### src/rtl/rob_dur_mon.sv
// Reorder-buffer residency monitor: times up to NUM_SLOTS sampled instructions from dispatch to retire
// and keeps per-class last/sum/count/max duration statistics. Optional max tracking: ROB_DUR_MAX_EN.
module rob_dur_mon #(
  parameter int IDX_W     = 8,
  parameter int TS_W      = 10,
  parameter int NUM_SLOTS = 4,
  parameter int ACC_W     = 24,
  parameter int CNT_W     = 16
) (
  input  logic                 clk,
  input  logic                 reset_n,
  input  logic [TS_W-1:0]      timestamp,
  input  logic                 dp_valid,
  input  logic                 dp_sample,
  input  logic [IDX_W-1:0]     dp_idx,
  input  logic                 dp_class,
  input  logic                 rt_valid,
  input  logic [IDX_W-1:0]     rt_idx,
  input  logic                 flush,
  input  logic                 clear_stats,
  output logic [2*TS_W-1:0]    dur_last,
  output logic [2*ACC_W-1:0]   dur_sum,
  output logic [2*CNT_W-1:0]   dur_cnt,
  output logic [2*TS_W-1:0]    dur_max,
  output logic [CNT_W-1:0]     drop_cnt,
  output logic [NUM_SLOTS-1:0] slots_busy
);

  localparam logic [CNT_W-1:0] CNT_ONE = CNT_W'(1);

  logic [NUM_SLOTS-1:0] slot_active;
  logic [NUM_SLOTS-1:0] slot_class;
  logic [IDX_W-1:0]     slot_idx   [NUM_SLOTS];
  logic [TS_W-1:0]      slot_start [NUM_SLOTS];

  logic [NUM_SLOTS-1:0] match;
  logic [NUM_SLOTS-1:0] alloc_oh;
  logic                 any_free;
  logic                 rpt_valid;
  logic                 rpt_class;
  logic [TS_W-1:0]      rpt_start;
  logic [TS_W-1:0]      rpt_dur;
  logic                 alloc_go;
  logic                 drop_evt;

  // Free slots are judged on start-of-cycle state, so a slot retiring now is never reused this cycle.
  always_comb begin
    // NOTE: every always_comb output gets a default first so no path can infer a latch.
    match     = '0;
    alloc_oh  = '0;
    any_free  = 1'b0;
    rpt_valid = 1'b0;
    rpt_class = 1'b0;
    rpt_start = '0;
    for (int i = 0; i < NUM_SLOTS; i++) begin
      match[i] = rt_valid && !flush && slot_active[i] && (slot_idx[i] == rt_idx);
      if (match[i] && !rpt_valid) begin
        rpt_valid = 1'b1;
        rpt_class = slot_class[i];
        rpt_start = slot_start[i];
      end
      if (!slot_active[i] && !any_free) begin
        alloc_oh[i] = 1'b1;
        any_free    = 1'b1;
      end
    end
    rpt_dur  = timestamp - rpt_start;
    alloc_go = dp_valid && dp_sample && !flush && any_free;
    drop_evt = dp_valid && dp_sample && !flush && !any_free;
  end

  always_ff @(posedge clk or negedge reset_n) begin
    // NOTE: the slot arrays are reset too, so every slot field reads 0 after reset.
    if (!reset_n) begin
      slot_active <= '0;
      slot_class  <= '0;
      for (int i = 0; i < NUM_SLOTS; i++) begin
        slot_idx[i]   <= '0;
        slot_start[i] <= '0;
      end
    end else if (flush) begin
      slot_active <= '0;
    end else begin
      for (int i = 0; i < NUM_SLOTS; i++) begin
        // NOTE: non-blocking updates keep every slot reading start-of-cycle state.
        if (match[i]) slot_active[i] <= 1'b0;
        if (alloc_go && alloc_oh[i]) begin
          slot_active[i] <= 1'b1;
          slot_idx[i]    <= dp_idx;
          slot_start[i]  <= timestamp;
          slot_class[i]  <= dp_class;
        end
      end
    end
  end

  logic [TS_W-1:0]  last_q [2];
  logic [ACC_W-1:0] sum_q  [2];
  logic [CNT_W-1:0] cnt_q  [2];
  logic [CNT_W-1:0] drop_q;
  logic [ACC_W:0]   sum_ext;
  logic [ACC_W-1:0] sum_sat;
  logic [CNT_W-1:0] cnt_sat;

  always_comb begin
    sum_ext = {1'b0, sum_q[rpt_class]} + (ACC_W + 1)'(rpt_dur);
    sum_sat = sum_ext[ACC_W] ? '1 : sum_ext[ACC_W-1:0];
    cnt_sat = (cnt_q[rpt_class] == '1) ? cnt_q[rpt_class] : cnt_q[rpt_class] + CNT_ONE;
  end

  // clear_stats outranks a coincident completion or drop.
  always_ff @(posedge clk or negedge reset_n) begin
    if (!reset_n) begin
      drop_q <= '0;
      for (int c = 0; c < 2; c++) begin
        last_q[c] <= '0;
        sum_q[c]  <= '0;
        cnt_q[c]  <= '0;
      end
    end else if (clear_stats) begin
      drop_q <= '0;
      for (int c = 0; c < 2; c++) begin
        last_q[c] <= '0;
        sum_q[c]  <= '0;
        cnt_q[c]  <= '0;
      end
    end else begin
      if (rpt_valid) begin
        last_q[rpt_class] <= rpt_dur;
        sum_q[rpt_class]  <= sum_sat;
        cnt_q[rpt_class]  <= cnt_sat;
      end
      if (drop_evt && drop_q != '1) drop_q <= drop_q + CNT_ONE;
    end
  end

`ifdef ROB_DUR_MAX_EN
  logic [TS_W-1:0] max_q [2];

  always_ff @(posedge clk or negedge reset_n) begin
    if (!reset_n) begin
      max_q[0] <= '0;
      max_q[1] <= '0;
    end else if (clear_stats) begin
      max_q[0] <= '0;
      max_q[1] <= '0;
    end else if (rpt_valid && rpt_dur > max_q[rpt_class]) begin
      max_q[rpt_class] <= rpt_dur;
    end
  end

  assign dur_max = {max_q[1], max_q[0]};
`else
  assign dur_max = '0;
`endif

  assign dur_last   = {last_q[1], last_q[0]};
  assign dur_sum    = {sum_q[1], sum_q[0]};
  assign dur_cnt    = {cnt_q[1], cnt_q[0]};
  assign drop_cnt   = drop_q;
  assign slots_busy = slot_active;

endmodule

### config.mk
export PLATFORM = ihp-sg13g2
export DESIGN_NAME = rob_dur_mon
export DESIGN_NICKNAME = d
export VERILOG_FILES = /design/src/rtl/rob_dur_mon.sv
export SDC_FILE = /design/constraint.sdc
export NUM_CORES = 1
export LEC_CHECK = 0
export BUFFER_PORTS_ARGS = -buffer_cell sg13g2_buf_2
export CORE_MARGIN = 24
export CORE_UTILIZATION = 40
export CTS_BUF_LIST = sg13g2_buf_2 sg13g2_buf_4 sg13g2_buf_8
export DETAILED_ROUTE_END_ITERATION = 10
export PLACE_DENSITY = 0.69
export RECOVER_POWER = 50
export SLEW_MARGIN = 20
export SYNTH_ARGS = -nofsm -noshare
export SYNTH_HDL_FRONTEND = slang
export SYNTH_SLANG_ARGS = --single-unit
### constraint.sdc
create_clock -name clk -period 3.7 [get_ports clk]
set_clock_uncertainty 0.15 [all_clocks]
set_input_delay 0 -clock clk [delete_from_list [all_inputs] [get_ports clk]]
set_output_delay 0 -clock clk [all_outputs]
set_load 0.02 [all_outputs]
Word level (Yosys, flattened, before mapping)
Index checks and enable logic that the tools add are counted.

storage, ports and cells
  bits in registers = 196
  output and inout bits = 140

cells by class
  add/subtract/negate cells = 4
  order comparisons = 2
  equality and inequality tests = 6
  muxes and demuxes = 53
  bitwise gates (word level) = 2
  reductions and logical operators = 45

operators by type and width
  operator               count
  $mux 24                5
  $mux 16                7
  $mux 48                2
  $mux 32                2
  $mux 10                5
  $bwmux 48              1
  $mux 20                2
  $add 16x1->16 const B  2
  $bwmux 32              1
  $eq 8x8->1             4
  $add 24x10->25         1
  $logic_and 1x1->1      25
  $demux 24 s1           1
  $mux 1                 23
  $bwmux 20              1
  $demux 16 s1           1
  $eq 16x16->1 const B   1
  $ne 16x16->1 const B   1
  $reduce_bool 3->1      4
  $demux 10 s1           1
  $logic_not 1->1        10
  $sub 10x10->10         1
  $reduce_and 2->1       4
  $mux 4                 1
  other kinds (5)        6

Depth between registers and ports, before layout
Gate-level depths: netlist of the first run.

  depth in word-level cells = 23
  depth in mapped cells = 28
  mapped depth without buffers = 17

Least setup slack after synthesis of the first run
No wires, ideal clock.

  path kind = register -> register
  start = register slot_idx[22] (netlist name)
  end = register sum_q, in the netlist dur_sum[41]
  data arrival time = 3.097 ns
  data required time = 3.412 ns
  slack = 0.315 ns
  stages on the path, launching flop included = 24
  buffers on the path = 6
  clock period less this slack = 3.385 ns
  path through = dfrbpq_1 > xor2_1 > nor4_2 > nand3_1 > buf_4 > buf_8 > mux2_1 > a221oi_1 > xnor2_1 > nor2_1 > a221oi_1 > xnor2_1 > buf_8 > a21o_1 > or4_1 > a221oi_1 > buf_2 > or2_1 > buf_8 > nand4_1 > buf_4 > a21oi_2 > mux2_1 > a221oi_1

between the ends
  word-level cells in the longest chain between the ends = 19
  elaborated cells between the ends (all ways) = 32

ends and longest elaborated chain
  item                                                                     RTL line  text
  start, declared                                                          33        logic [IDX_W-1:0] slot_idx [NUM_SLOTS];
  start signal, assigned by index                                          89        slot_idx[i] <= dp_idx;
  $eq 8x8->1 *                                                             56        match[i] = rt_valid && !flush && slot_active[i] && (slot_idx[i] == rt_idx);
  $logic_and 1x1->1 *                                                      56
  $logic_and 1x1->1 *                                                      57        if (match[i] && !rpt_valid) begin
  parallel branches: the longest is 16 deep, another holds $add 24x10->25  n/a
  end signal, assigned by index                                            130       sum_q[rpt_class] <= sum_sat;
  end, declared                                                            98        logic [ACC_W-1:0] sum_q [2];

Every way passes the cells marked *. The select of a mux whose other input is x is not followed.
A chain may end at the register's enable or synchronous reset.

Worst setup path in the final report of the first run
  start = register slot_idx[15] (netlist name)
  end = register sum_q, in the netlist dur_sum[44]

between the ends
  word-level cells in the longest chain between the ends = 16
  elaborated cells between the ends (all ways) = 27

ends and longest elaborated chain
  item                                                                     RTL line
  $eq 8x8->1 *                                                             56
  $logic_and 1x1->1 *                                                      56
  $logic_and 1x1->1 *                                                      57
  parallel branches: the longest is 13 deep, another holds $add 24x10->25  n/a

Marks and branches as above.

==> metrics, run 1 <==
status=complete, but fails checks; failing checks=max-fanout violations; max-fanout violation count=1; sequential-to-total area share from yosys stat=a little under half; Max Root-Sink Buffers=3; number of antenna diodes=0; Top FF cell, synth=dfrbpq_1; gpl congestion=0.542; via-per-instance ratio=approximately 6.5; P_leak=1.84 uW; max-cap violations=0; CTS sink count=~200; critical setup path kind=flip-flop to flip-flop; First-pass DRT Iterations=5; first-pass GRT wire length=around 73000 um; Die Wd=between 200 and 300 um; clock-pin transition on the worst setup and hold timing paths=approximately 0.03 ns; register area=about 9600 sq um; Highest Clock Rate=about 270 MHz; Crit path max-delay family=simple AND/OR/NAND/NOR gates; number of I/O port buffers=~150; Final Util=47.1%; crit-path max cell delay=approximately 0.27 ns; H-tree level count=5; ratio of final minimum period to clock period=roughly 100%; area occupied by multi-input gates=between 10000 and 15000 sq um; pre-CTS WS=-0.0519 ns; WL/cell=between 30 and 40 um; FF-to-FF setup slack=0.03 ns; synth unique cells=36; design area=approximately 24000 sq um; placed instance area=approximately 23000 sq um; vias in the first global route=around 10000; DIE AREA=between 70000 and 80000 sq um; CP arrival=between 3 and 4 ns; Top-Level Pins=about 170; total number of vias=between 10000 and 15000; syn avg cell area=16.3 sq um; crit path max fanout=8; startpoint types=flip-flop; Final Slew Violations=0; Detail Route Antenna Nets=0; Taps Inserted=0; layout cell share with drive strength beyond 1=between 10% and 20%; Buf/Inv on CP=4; antenna violations before repair=0; largest net degree at the start of global routing=17; # setup viols final=0; DRC viols=0; unrepaired setup endpoints after global routing=yes; fin crit period=3.67 ns; Worst Path Required=3.73 ns; total track usage=under 10%; Starting Density=between 40% and 50%; #FFs+latches synth=196; pwr dens=between 200 and 250 nW/um^2; DIE HEIGHT=277 um; Worst IR Drop VDD=about 5.6 mV; drt initial violations=647; Hold Crit Class=input port to flip-flop; worst-margin pin slew=0.560 ns; Slew headroom=approximately 78%; total CTS buffers=49; Hold Vio Cnt, Final=0; setup ws final=0.0320 ns; Core Area=51900 sq um; DP Wirelength=37800 um; crit-path cells=xnor2_1 > and4_2 > nand3_1 > a221oi_1 > o21ai_1 > xnor2_1 > buf_2 > nor4_2 > a221oi_1 > xnor2_1 > buf_1 > a21o_1 > or4_1 > a221oi_1 > or2_1 > nand4_1 > buf_4 > a21oi_2 > buf_2 > and4_1 > nor3_1; Yosys Warn Count=1; synthesis-to-finish area growth=16.2%; Root Buffer=buf_8; # nets final=1635; total grt overflow=0; FP Rows=60; type of element capturing the critical path=flip-flop; CTS tree=done; Post-Syn Instances=1288; routed wire length=around 50000 um; Synth Cell Area=21000 sq um; Worst-Skew Late Latency=about 0.31 ns; slowest CP cell=and4_2; fillers=3086
cells in the mapped netlist, drive strengths merged (17+ instances only):
library cell,number,area (sq um)
a21o,33,419
a21oi,88,826
a221oi,36,523
a22oi,18,195
and2,42,381
and4,18,261
buf,131,1210
dfrbpq,196,9600
inv,57,310
mux2,92,1670
nand2,98,722
nand3,51,463
nand4,25,272
nor2,96,700
nor3,43,419
nor4,17,229
o21ai,94,853
xnor2,65,943
xor2,28,406
tightest hold or removal path, stage by stage:
cell and delay (ns):
dlygate4sd3_1 0.36, buf_2 0.10, nand2_1 0.04, o21ai_1 0.04
layout by cell type (no fill, tap or decap), drive strengths merged, types with 20 or more instances in the layout:
master       synthesis  routed
nor3                43      43
a21o                33      33
a21oi               88      88
nand3               51      51
mux2                92      92
and2                42      42
o21ai               94      94
nand2               98      98
a221oi              36      36
xor2                28      28
dlygate4sd3          0      24
tielo                1      20
nand4               25      25
inv                 57      61
xnor2               65      65
nor2                96      96
dfrbpq             196     196
buf                131     399
metal layers:
layer / track usage, % / up-vias / wire length [um]
Metal4: 0.129 / 0 / 2110
Metal3: 13.2 / 328 / 22200
Metal5: 0 / - / 0
Metal2: 19.3 / 4911 / 24400
Metal1: - / 5216 / -
power breakdown:
group          internal, uW  switching (uW)  total, uW
Combinational           232             309        541
Clock                   974             617       1590
Sequential             3060            75.1       3130
Total                  4270            1000       5270
metrics by stage:
| stage | hold slack, ns | cells | TNS, ns | total power [uW] |
|---|---|---|---|---|
| 3_5_place_dp | 0.0594 | 1483 | -0.142 | 3670 |
| 3_3_place_gp | 0.0579 | 1483 | 0 | 3660 |
| 5_1_grt | 0.100 | 1603 | -6.04 | 5430 |
| 4_1_cts | 0.0959 | 1561 | 0 | 5270 |
| 2_1_floorplan | -0.0544 | 1307 | 0 | 3500 |
| 6_report | 0.123 | 1603 | 0 | 5270 |
logic make-up (layout without fill, tap and decap cells):
group	Yosys count	count (layout)	share of synthesized area [%]
buffers and inverters	188	484	7.23
AND/OR/NAND/NOR	449	449	19.4
flip-flops	196	196	45.6
AO/OA/AOI/OAI	269	269	13.4
multiplexers	92	92	7.93
other	1	20	0.0345
XOR/XNOR	93	93	6.42
flip-flops by register name, summed over array words and instances (netlist names):
register and flops:
slot_start 40, slot_idx 32, slot_class 4, slots_busy 4
drop_cnt 16, dur_sum 48, dur_cnt 32, dur_last 20
path summary, 6_finish.rpt:
path	cells past startpoint	end	startpoint
worst max-delay path	21	dur_sum[44]	slot_idx[15]
worst min-delay path	4	slot_start[0]	timestamp[0]
worst max register to register	21	dur_sum[44]	slot_idx[15]
worst min register to register	2	dur_last[1]	dur_last[1]
max in group asynchronous	6	dur_last[7]	reset_n
min in group asynchronous	3	drop_cnt[10]	reset_n
what timing repair did:
item                       CTS  global route
resized for setup            3            38
pin swaps                    1            47
setup buffers                1            42
hold buffers                24             0
hold endpoints to repair   106             0
gates cloned                 0             0
setup endpoints to repair   12            69
cell type report:
cell class / count / share of cell area (%)
timing repair buffer: 374 / 13.0
multi-input combinational: 903 / 41.0
tie: 20 / 0.594
inverter: 57 / 1.27
sequential: 196 / 39.3
clock inverter: 4 / 0.0891
clock buffer: 49 / 4.73
Power figures use the tool's default switching activity.
==> run 2, diff against run 1 <==
--- a/config.mk
+++ b/config.mk
@@ -5,12 +5,15 @@
 export SDC_FILE = /design/constraint.sdc
 export NUM_CORES = 1
 export LEC_CHECK = 0
+export ABC_AREA = 1
 export BUFFER_PORTS_ARGS = -buffer_cell sg13g2_buf_2
+export CELL_PAD_IN_SITES_DETAIL_PLACEMENT = 2
+export CELL_PAD_IN_SITES_GLOBAL_PLACEMENT = 2
 export CORE_MARGIN = 24
-export CORE_UTILIZATION = 40
+export CORE_UTILIZATION = 37
 export CTS_BUF_LIST = sg13g2_buf_2 sg13g2_buf_4 sg13g2_buf_8
 export DETAILED_ROUTE_END_ITERATION = 10
-export PLACE_DENSITY = 0.69
+export PLACE_DENSITY = 0.92
 export RECOVER_POWER = 50
 export SLEW_MARGIN = 20
 export SYNTH_ARGS = -nofsm -noshare
==> run 2 against run 1 <==
Compared with the run above:
- hold slack worse by 0.12 ns
- the flow finishes with violations (negative hold slack, max-fanout violations, negative setup slack)
- global-route usage up 1.3 points
- largest power group unchanged
- worst setup slack got worse by 0.098 ns
- critical path depth rose by 11
- total power rose by 2.6%
- synthesized area is 5.7% lower
==> metrics, run 2 <==
status=complete, but fails checks; failing checks=negative hold slack, max-fanout violations, negative setup slack; final setup TNS=-0.424 ns; unrepaired setup endpoints after global routing=yes; worst-margin pin slew=around 0.41 ns; type of element capturing the critical path=flip-flop; max FFs per register=48; CTS sink count=around 200; WL/cell=about 36 um; CTS tree=done; Core Area=52500 sq um; Final Slew Violations=0; sequential-to-total area share from yosys stat=approximately half; number of I/O port buffers=between 150 and 200; Compound-Gate Fraction of Synth Area=between 10 and 15%; CP most frequent cell=nand2_2; CP arrival=between 3 and 4 ns; pre-CTS WS=-0.132 ns; DIE AREA=roughly 80000 sq um; FP Rows=60; Synth area leaders=dfrbpq_1 48%, nand2_1 12%, o21ai_1 10%, inv_1 4.3%, nor2_1 3.4%; fin cells=about 1700; largest net degree at the start of global routing=17; XOR/XNOR share of the synthesized area=approximately 3.7%; placed cells=1586; # setup viols final=21; Root Buffer=buf_8; total grt overflow=0; most frequent cells in the layout=307 x nand2_1, 225 x o21ai_1, 183 x dfrbpq_1, 183 x buf_1, 156 x inv_1; simple-gate share of the synthesized area=a little over a quarter; total track usage=roughly 9.3%; wire length on Metal3=~25000 um; startpoint types=flip-flop; # nets final=about 1800; max-fanout violation count=1; Top-Level Pins=around 170; synth unique cells=37; Synth Cell Area=about 20000 sq um; setup ws final=-0.0661 ns; gpl congestion=between 0.4 and 0.5; main combinational cell family by area after synthesis=simple AND/OR/NAND/NOR gates; Hold Crit Class=input port to flip-flop; design area=around 24000 sq um; Worst Path Required=between 3 and 4 ns; First-pass DRT Iterations=4; fin crit period=roughly 3.8 ns; Taps Inserted=0; crit path max fanout=7; critical setup path kind=flip-flop to flip-flop; syn avg cell area=between 10 and 15 sq um; total CTS buffers=49; Post-Syn Instances=1394; Final Util=about 45%; placed instance area=around 21000 sq um; H-tree level count=5; P_leak=roughly 1.9 uW; DP Wirelength=about 41000 um; slowest CP cell=xor2_1; via-per-instance ratio=6.37; total number of vias=11100; DIE HEIGHT=~280 um; vias in the first global route=11000; Top FF cell, synth=dfrbpq_1; Post-synth top cells=325 x nand2_1, 225 x o21ai_1, 196 x dfrbpq_1; synthesis-to-finish area growth=19.1%; antenna violations before repair=0; Worst IR Drop VDD=8.25 mV; ratio of final minimum period to clock period=102%; most frequent cell after synthesis=nand2_1; post-synthesis mux area share=less than 1%; hold_ws=-0.000290 ns; clock-pin transition on the worst setup and hold timing paths=0.03 ns; Slew headroom=83.8%; Highest Clock Rate=~270 MHz; WL Metal4=roughly 2700 um; crit-path max cell delay=0.22 ns; most common cell after layout, fill and taps aside=nand2_1; Starting Density=a little under two fifths; Detail Route Antenna Nets=0; Worst-Skew Late Latency=0.32 ns; Die Wd=about 280 um; first-pass GRT wire length=about 84000 um; pwr dens=229 nW/um^2; number of antenna diodes=0; DRC viols=0; #FFs+latches synth=196; Hold Vio Cnt, Final=1; WL Metal2=around 35000 um; max-cap violations=0; layout cell share with drive strength beyond 1=19.3%; largest area contributor in the netlist=dfrbpq_1; Synth top area share=48.4%; drt initial violations=743; Yosys Warn Count=1; routed wire length=62800 um; Max Root-Sink Buffers=3
[run 2: layout make-up]
| type | instances | area (sq um) |
|---|---|---|
| fillers | 3540 | 28800 |
| flip-flops and latches | 196 | 9630 |
| multi-input cells | 948 | 8550 |
| repair buffers | 360 | 3210 |
| clock buffers | 49 | 1160 |
| inverters | 165 | 936 |
| tie cells | 20 | 145 |
| clock inverters | 4 | 21.8 |
[run 2: repair_timing]
| item | CTS | global route |
|---|---|---|
| setup endpoints to repair | 56 | 78 |
| pin swaps | 4 | 54 |
| hold buffers | 26 | 0 |
| endpoints found under the hold margin | 108 | 0 |
| setup buffers | 8 | 70 |
| resized for setup | 3 | 67 |
[run 2: path summary, 6_finish.rpt]
path                            slack (ns)  cells after the start             end           start
worst max-delay path                 -0.07                     32     dur_sum[31]     slot_idx[4]
worst min-delay path               -0.0003                      4   slots_busy[0]           flush
worst max register to register       -0.07                     32     dur_sum[31]     slot_idx[4]
worst min register to register        0.14                      2  slot_start[18]  slot_start[18]
max in group asynchronous             2.11                      6     dur_cnt[17]         reset_n
min in group asynchronous             0.30                      2      dur_sum[3]         reset_n
[run 2: power breakdown]
group,switching [uW],total (uW),internal [uW]
sequential,79.3,3130,3050
combinational,402,628,226
clock,666,1640,975
[run 2: worst max-delay path, delay by kind of cell (launching register included)]
family,cells,cell delay [ns]
xor gates and xnor gates,1,0.22
and+or+nand+nor,24,2.36
AOI/OAI and AO/OA,3,0.28
buffers and inverters,4,0.41
DFF,1,0.20
[run 2: cells by family after synthesis]
group	Yosys count
xor+xnor	50
other cells	1
flops	196
buf+inv	249
simple gates	632
mux	1
compound gates	265
[run 2: metrics by stage]
| stage | total power (uW) | hold slack [ns] |
|---|---|---|
| final | 5400 | -0.000290 |
| after global routing | 5570 | 0.00112 |
| after CTS | 5320 | 0.0156 |
| after detailed placement | 3680 | 0.0328 |
| after global placement | 3650 | 0.0250 |
| after floorplan | 3480 | -0.0530 |
[run 2: routing by layer]
| layer | vias to the layer above | track usage (%) | part of all wire [%] |
|---|---|---|---|
| Metal1 | 5249 | - | - |
| Metal2 | 5472 | 23.7 | 55 |
| Metal3 | 366 | 14.0 | 40 |
| Metal4 | 2 | 0.380 | 4.3 |
| Metal5 | - | 0 | 0.018 |
==> run 3, diff against run 2 <==
--- a/config.mk
+++ b/config.mk
@@ -9,6 +9,7 @@
 export BUFFER_PORTS_ARGS = -buffer_cell sg13g2_buf_2
 export CELL_PAD_IN_SITES_DETAIL_PLACEMENT = 2
 export CELL_PAD_IN_SITES_GLOBAL_PLACEMENT = 2
+export CORE_ASPECT_RATIO = 2
 export CORE_MARGIN = 24
 export CORE_UTILIZATION = 37
 export CTS_BUF_LIST = sg13g2_buf_2 sg13g2_buf_4 sg13g2_buf_8
==> run 3 against run 2 <==
Compared with the run above:
- the flow finishes with violations (max-fanout violations, negative setup slack)
- total power down 0.28%
- clock power about the same
- global-route usage about the same
- critical path depth unchanged
- sequential share of layout area about the same
- highest routed layer unchanged
- largest cell class unchanged
- utilization down 0.60 points
- first-iteration DRC count up 9.7%
- combinational power down 2%
==> metrics, run 3 (synthesized netlist as in run 2, its figures left out) <==
# setup viols final=53; Taps Inserted=0; Worst-Skew Late Latency=0.33 ns; DIE AREA=just under 80000 sq um; type of element capturing the critical path=flip-flop; Worst IR Drop VDD=~7.5 mV; Final Slew Violations=0; CTS sink count=about 200; setup ws final=-0.174 ns; number of I/O port buffers=between 150 and 200; DP Wirelength=43200 um; worst-margin pin slew=between 0.4 and 0.5 ns; First-pass DRT Iterations=5; max-cap violations=0; drt initial violations=815; via-per-instance ratio=6.58; antenna violations before repair=0; Clock power frac=a little under a third; CTS tree=done; WL/cell=roughly 37 um; # nets final=1783; DIE HEIGHT=376 um; fin crit period=approximately 3.9 ns; synthesis-to-finish area growth=19.2%; max FFs per register=48; most common cell after layout, fill and taps aside=nand2_1; crit-path max cell delay=about 0.21 ns; Highest Clock Rate=approximately 260 MHz; hold_ws=between 0.04 and 0.05 ns; ratio of final minimum period to clock period=105%; startpoint types=flip-flop; Final Util=~44%; slowest CP cell=nor3_2; final setup TNS=-3.68 ns; clock-pin transition on the worst setup and hold timing paths=roughly 0.040 ns; number of antenna diodes=0; Pint=approximately 4200 uW; unrepaired setup endpoints after global routing=yes; layout cell share with drive strength beyond 1=17.9%; total number of vias=about 12000; crit path max fanout=7; overall power=5390 uW; Hold Vio Cnt, Final=0; H-tree level count=5; first-pass GRT wire length=around 84000 um; pwr dens=about 230 nW/um^2; max-fanout violation count=1; Starting Density=~37%; Max Root-Sink Buffers=3; Worst Path Required=about 3.7 ns; Hold Crit Class=input port to flip-flop; part of the power in registers=between 50% and 60%; Top-Level Pins=~170; total grt overflow=0; routed wire length=around 66000 um; Slew headroom=83.8%; CP most frequent cell=nand2_2; vias in the first global route=around 11000; total track usage=~9.3%; most frequent cells in the layout=308 x nand2_1, 225 x o21ai_1, 214 x buf_1, 183 x dfrbpq_1, 157 x inv_1; Switching Fraction=between 20% and 30%; P_leak=about 1.9 uW; Die Wd=roughly 210 um; critical setup path kind=flip-flop to flip-flop; fillers=about 3600; largest net degree at the start of global routing=17; CP arrival=3.89 ns; status=complete, but fails checks; DRC viols=0; total CTS buffers=49; gpl congestion=0.533; FP Rows=86; Detail Route Antenna Nets=0; Comb pwr share=between 10% and 20%; Root Buffer=buf_8; P_sw=~1100 uW; failing checks=max-fanout violations, negative setup slack; Core Area=53200 sq um
[run 3: worst paths after layout]
path	startpoint	endpoint	slack (ns)	cells after the start
min reg2reg	slot_start[28]	slot_start[28]	0.15	2
max reg2reg	slot_idx[10]	dur_sum[24]	-0.17	32
min	dp_sample	slot_start[6]	0.05	4
max	slot_idx[10]	dur_sum[24]	-0.17	32
max in group asynchronous	reset_n	dur_last[18]	2.04	6
min in group asynchronous	reset_n	slot_start[12]	0.43	2
[run 3: power groups by stage]
stage	combinational (uW)	sequential, uW	clock (uW)
after floorplan	333	3150	0
after detailed placement	534	3150	0
after global placement	511	3140	0
after CTS	559	3130	1610
final	617	3130	1640
after global routing	672	3140	1730
[run 3: critical path: cells and delay by family, from the launching register on]
family / cells / cell delay, ns
DFF: 1 / 0.19
AOI/OAI and AO/OA: 4 / 0.44
xor gates and xnor gates: 1 / 0.09
and+or+nand+nor: 22 / 2.25
buffers and inverters: 5 / 0.57
[run 3: what timing repair did]
item / 4_1_cts / 5_1_grt
hold buffers: 26 / 0
setup buffers: 8 / 77
resized for setup: 1 / 69
cloned: 0 / 0
pin swaps: 4 / 58
endpoints found under the hold margin: 100 / 0
endpoints found under the setup margin: 52 / 76
[run 3: layer usage]
| metal | global-route usage (%) | up-vias | routed length [um] |
|---|---|---|---|
| Metal2 | 26.1 | 5748 | 37300 |
| Metal5 | 0 | - | 28 |
| Metal3 | 12.1 | 514 | 23200 |
| Metal4 | 0.441 | 2 | 5110 |
| Metal1 | - | 5262 | - |
[run 3: area by class of cell]
cell class	count	area [sq um]	area share [%]
clock buffer	49	1160	4.89
clock inverter	4	21.8	0.0921
inverter	165	934	3.95
multi-input combinational	948	8550	36.2
sequential	196	9630	40.7
tie	20	145	0.614
timing repair buffer	369	3220	13.6
[run 3: stage by stage]
step	cell area (sq um)	cells	worst slack (ns)
2_1_floorplan	20000	1413	0.777
3_3_place_gp	21200	1587	0.0984
3_5_place_dp	21200	1587	-0.0919
4_1_cts	22900	1674	0.00411
5_1_grt	23700	1751	-0.408
6_report	23700	1751	-0.174
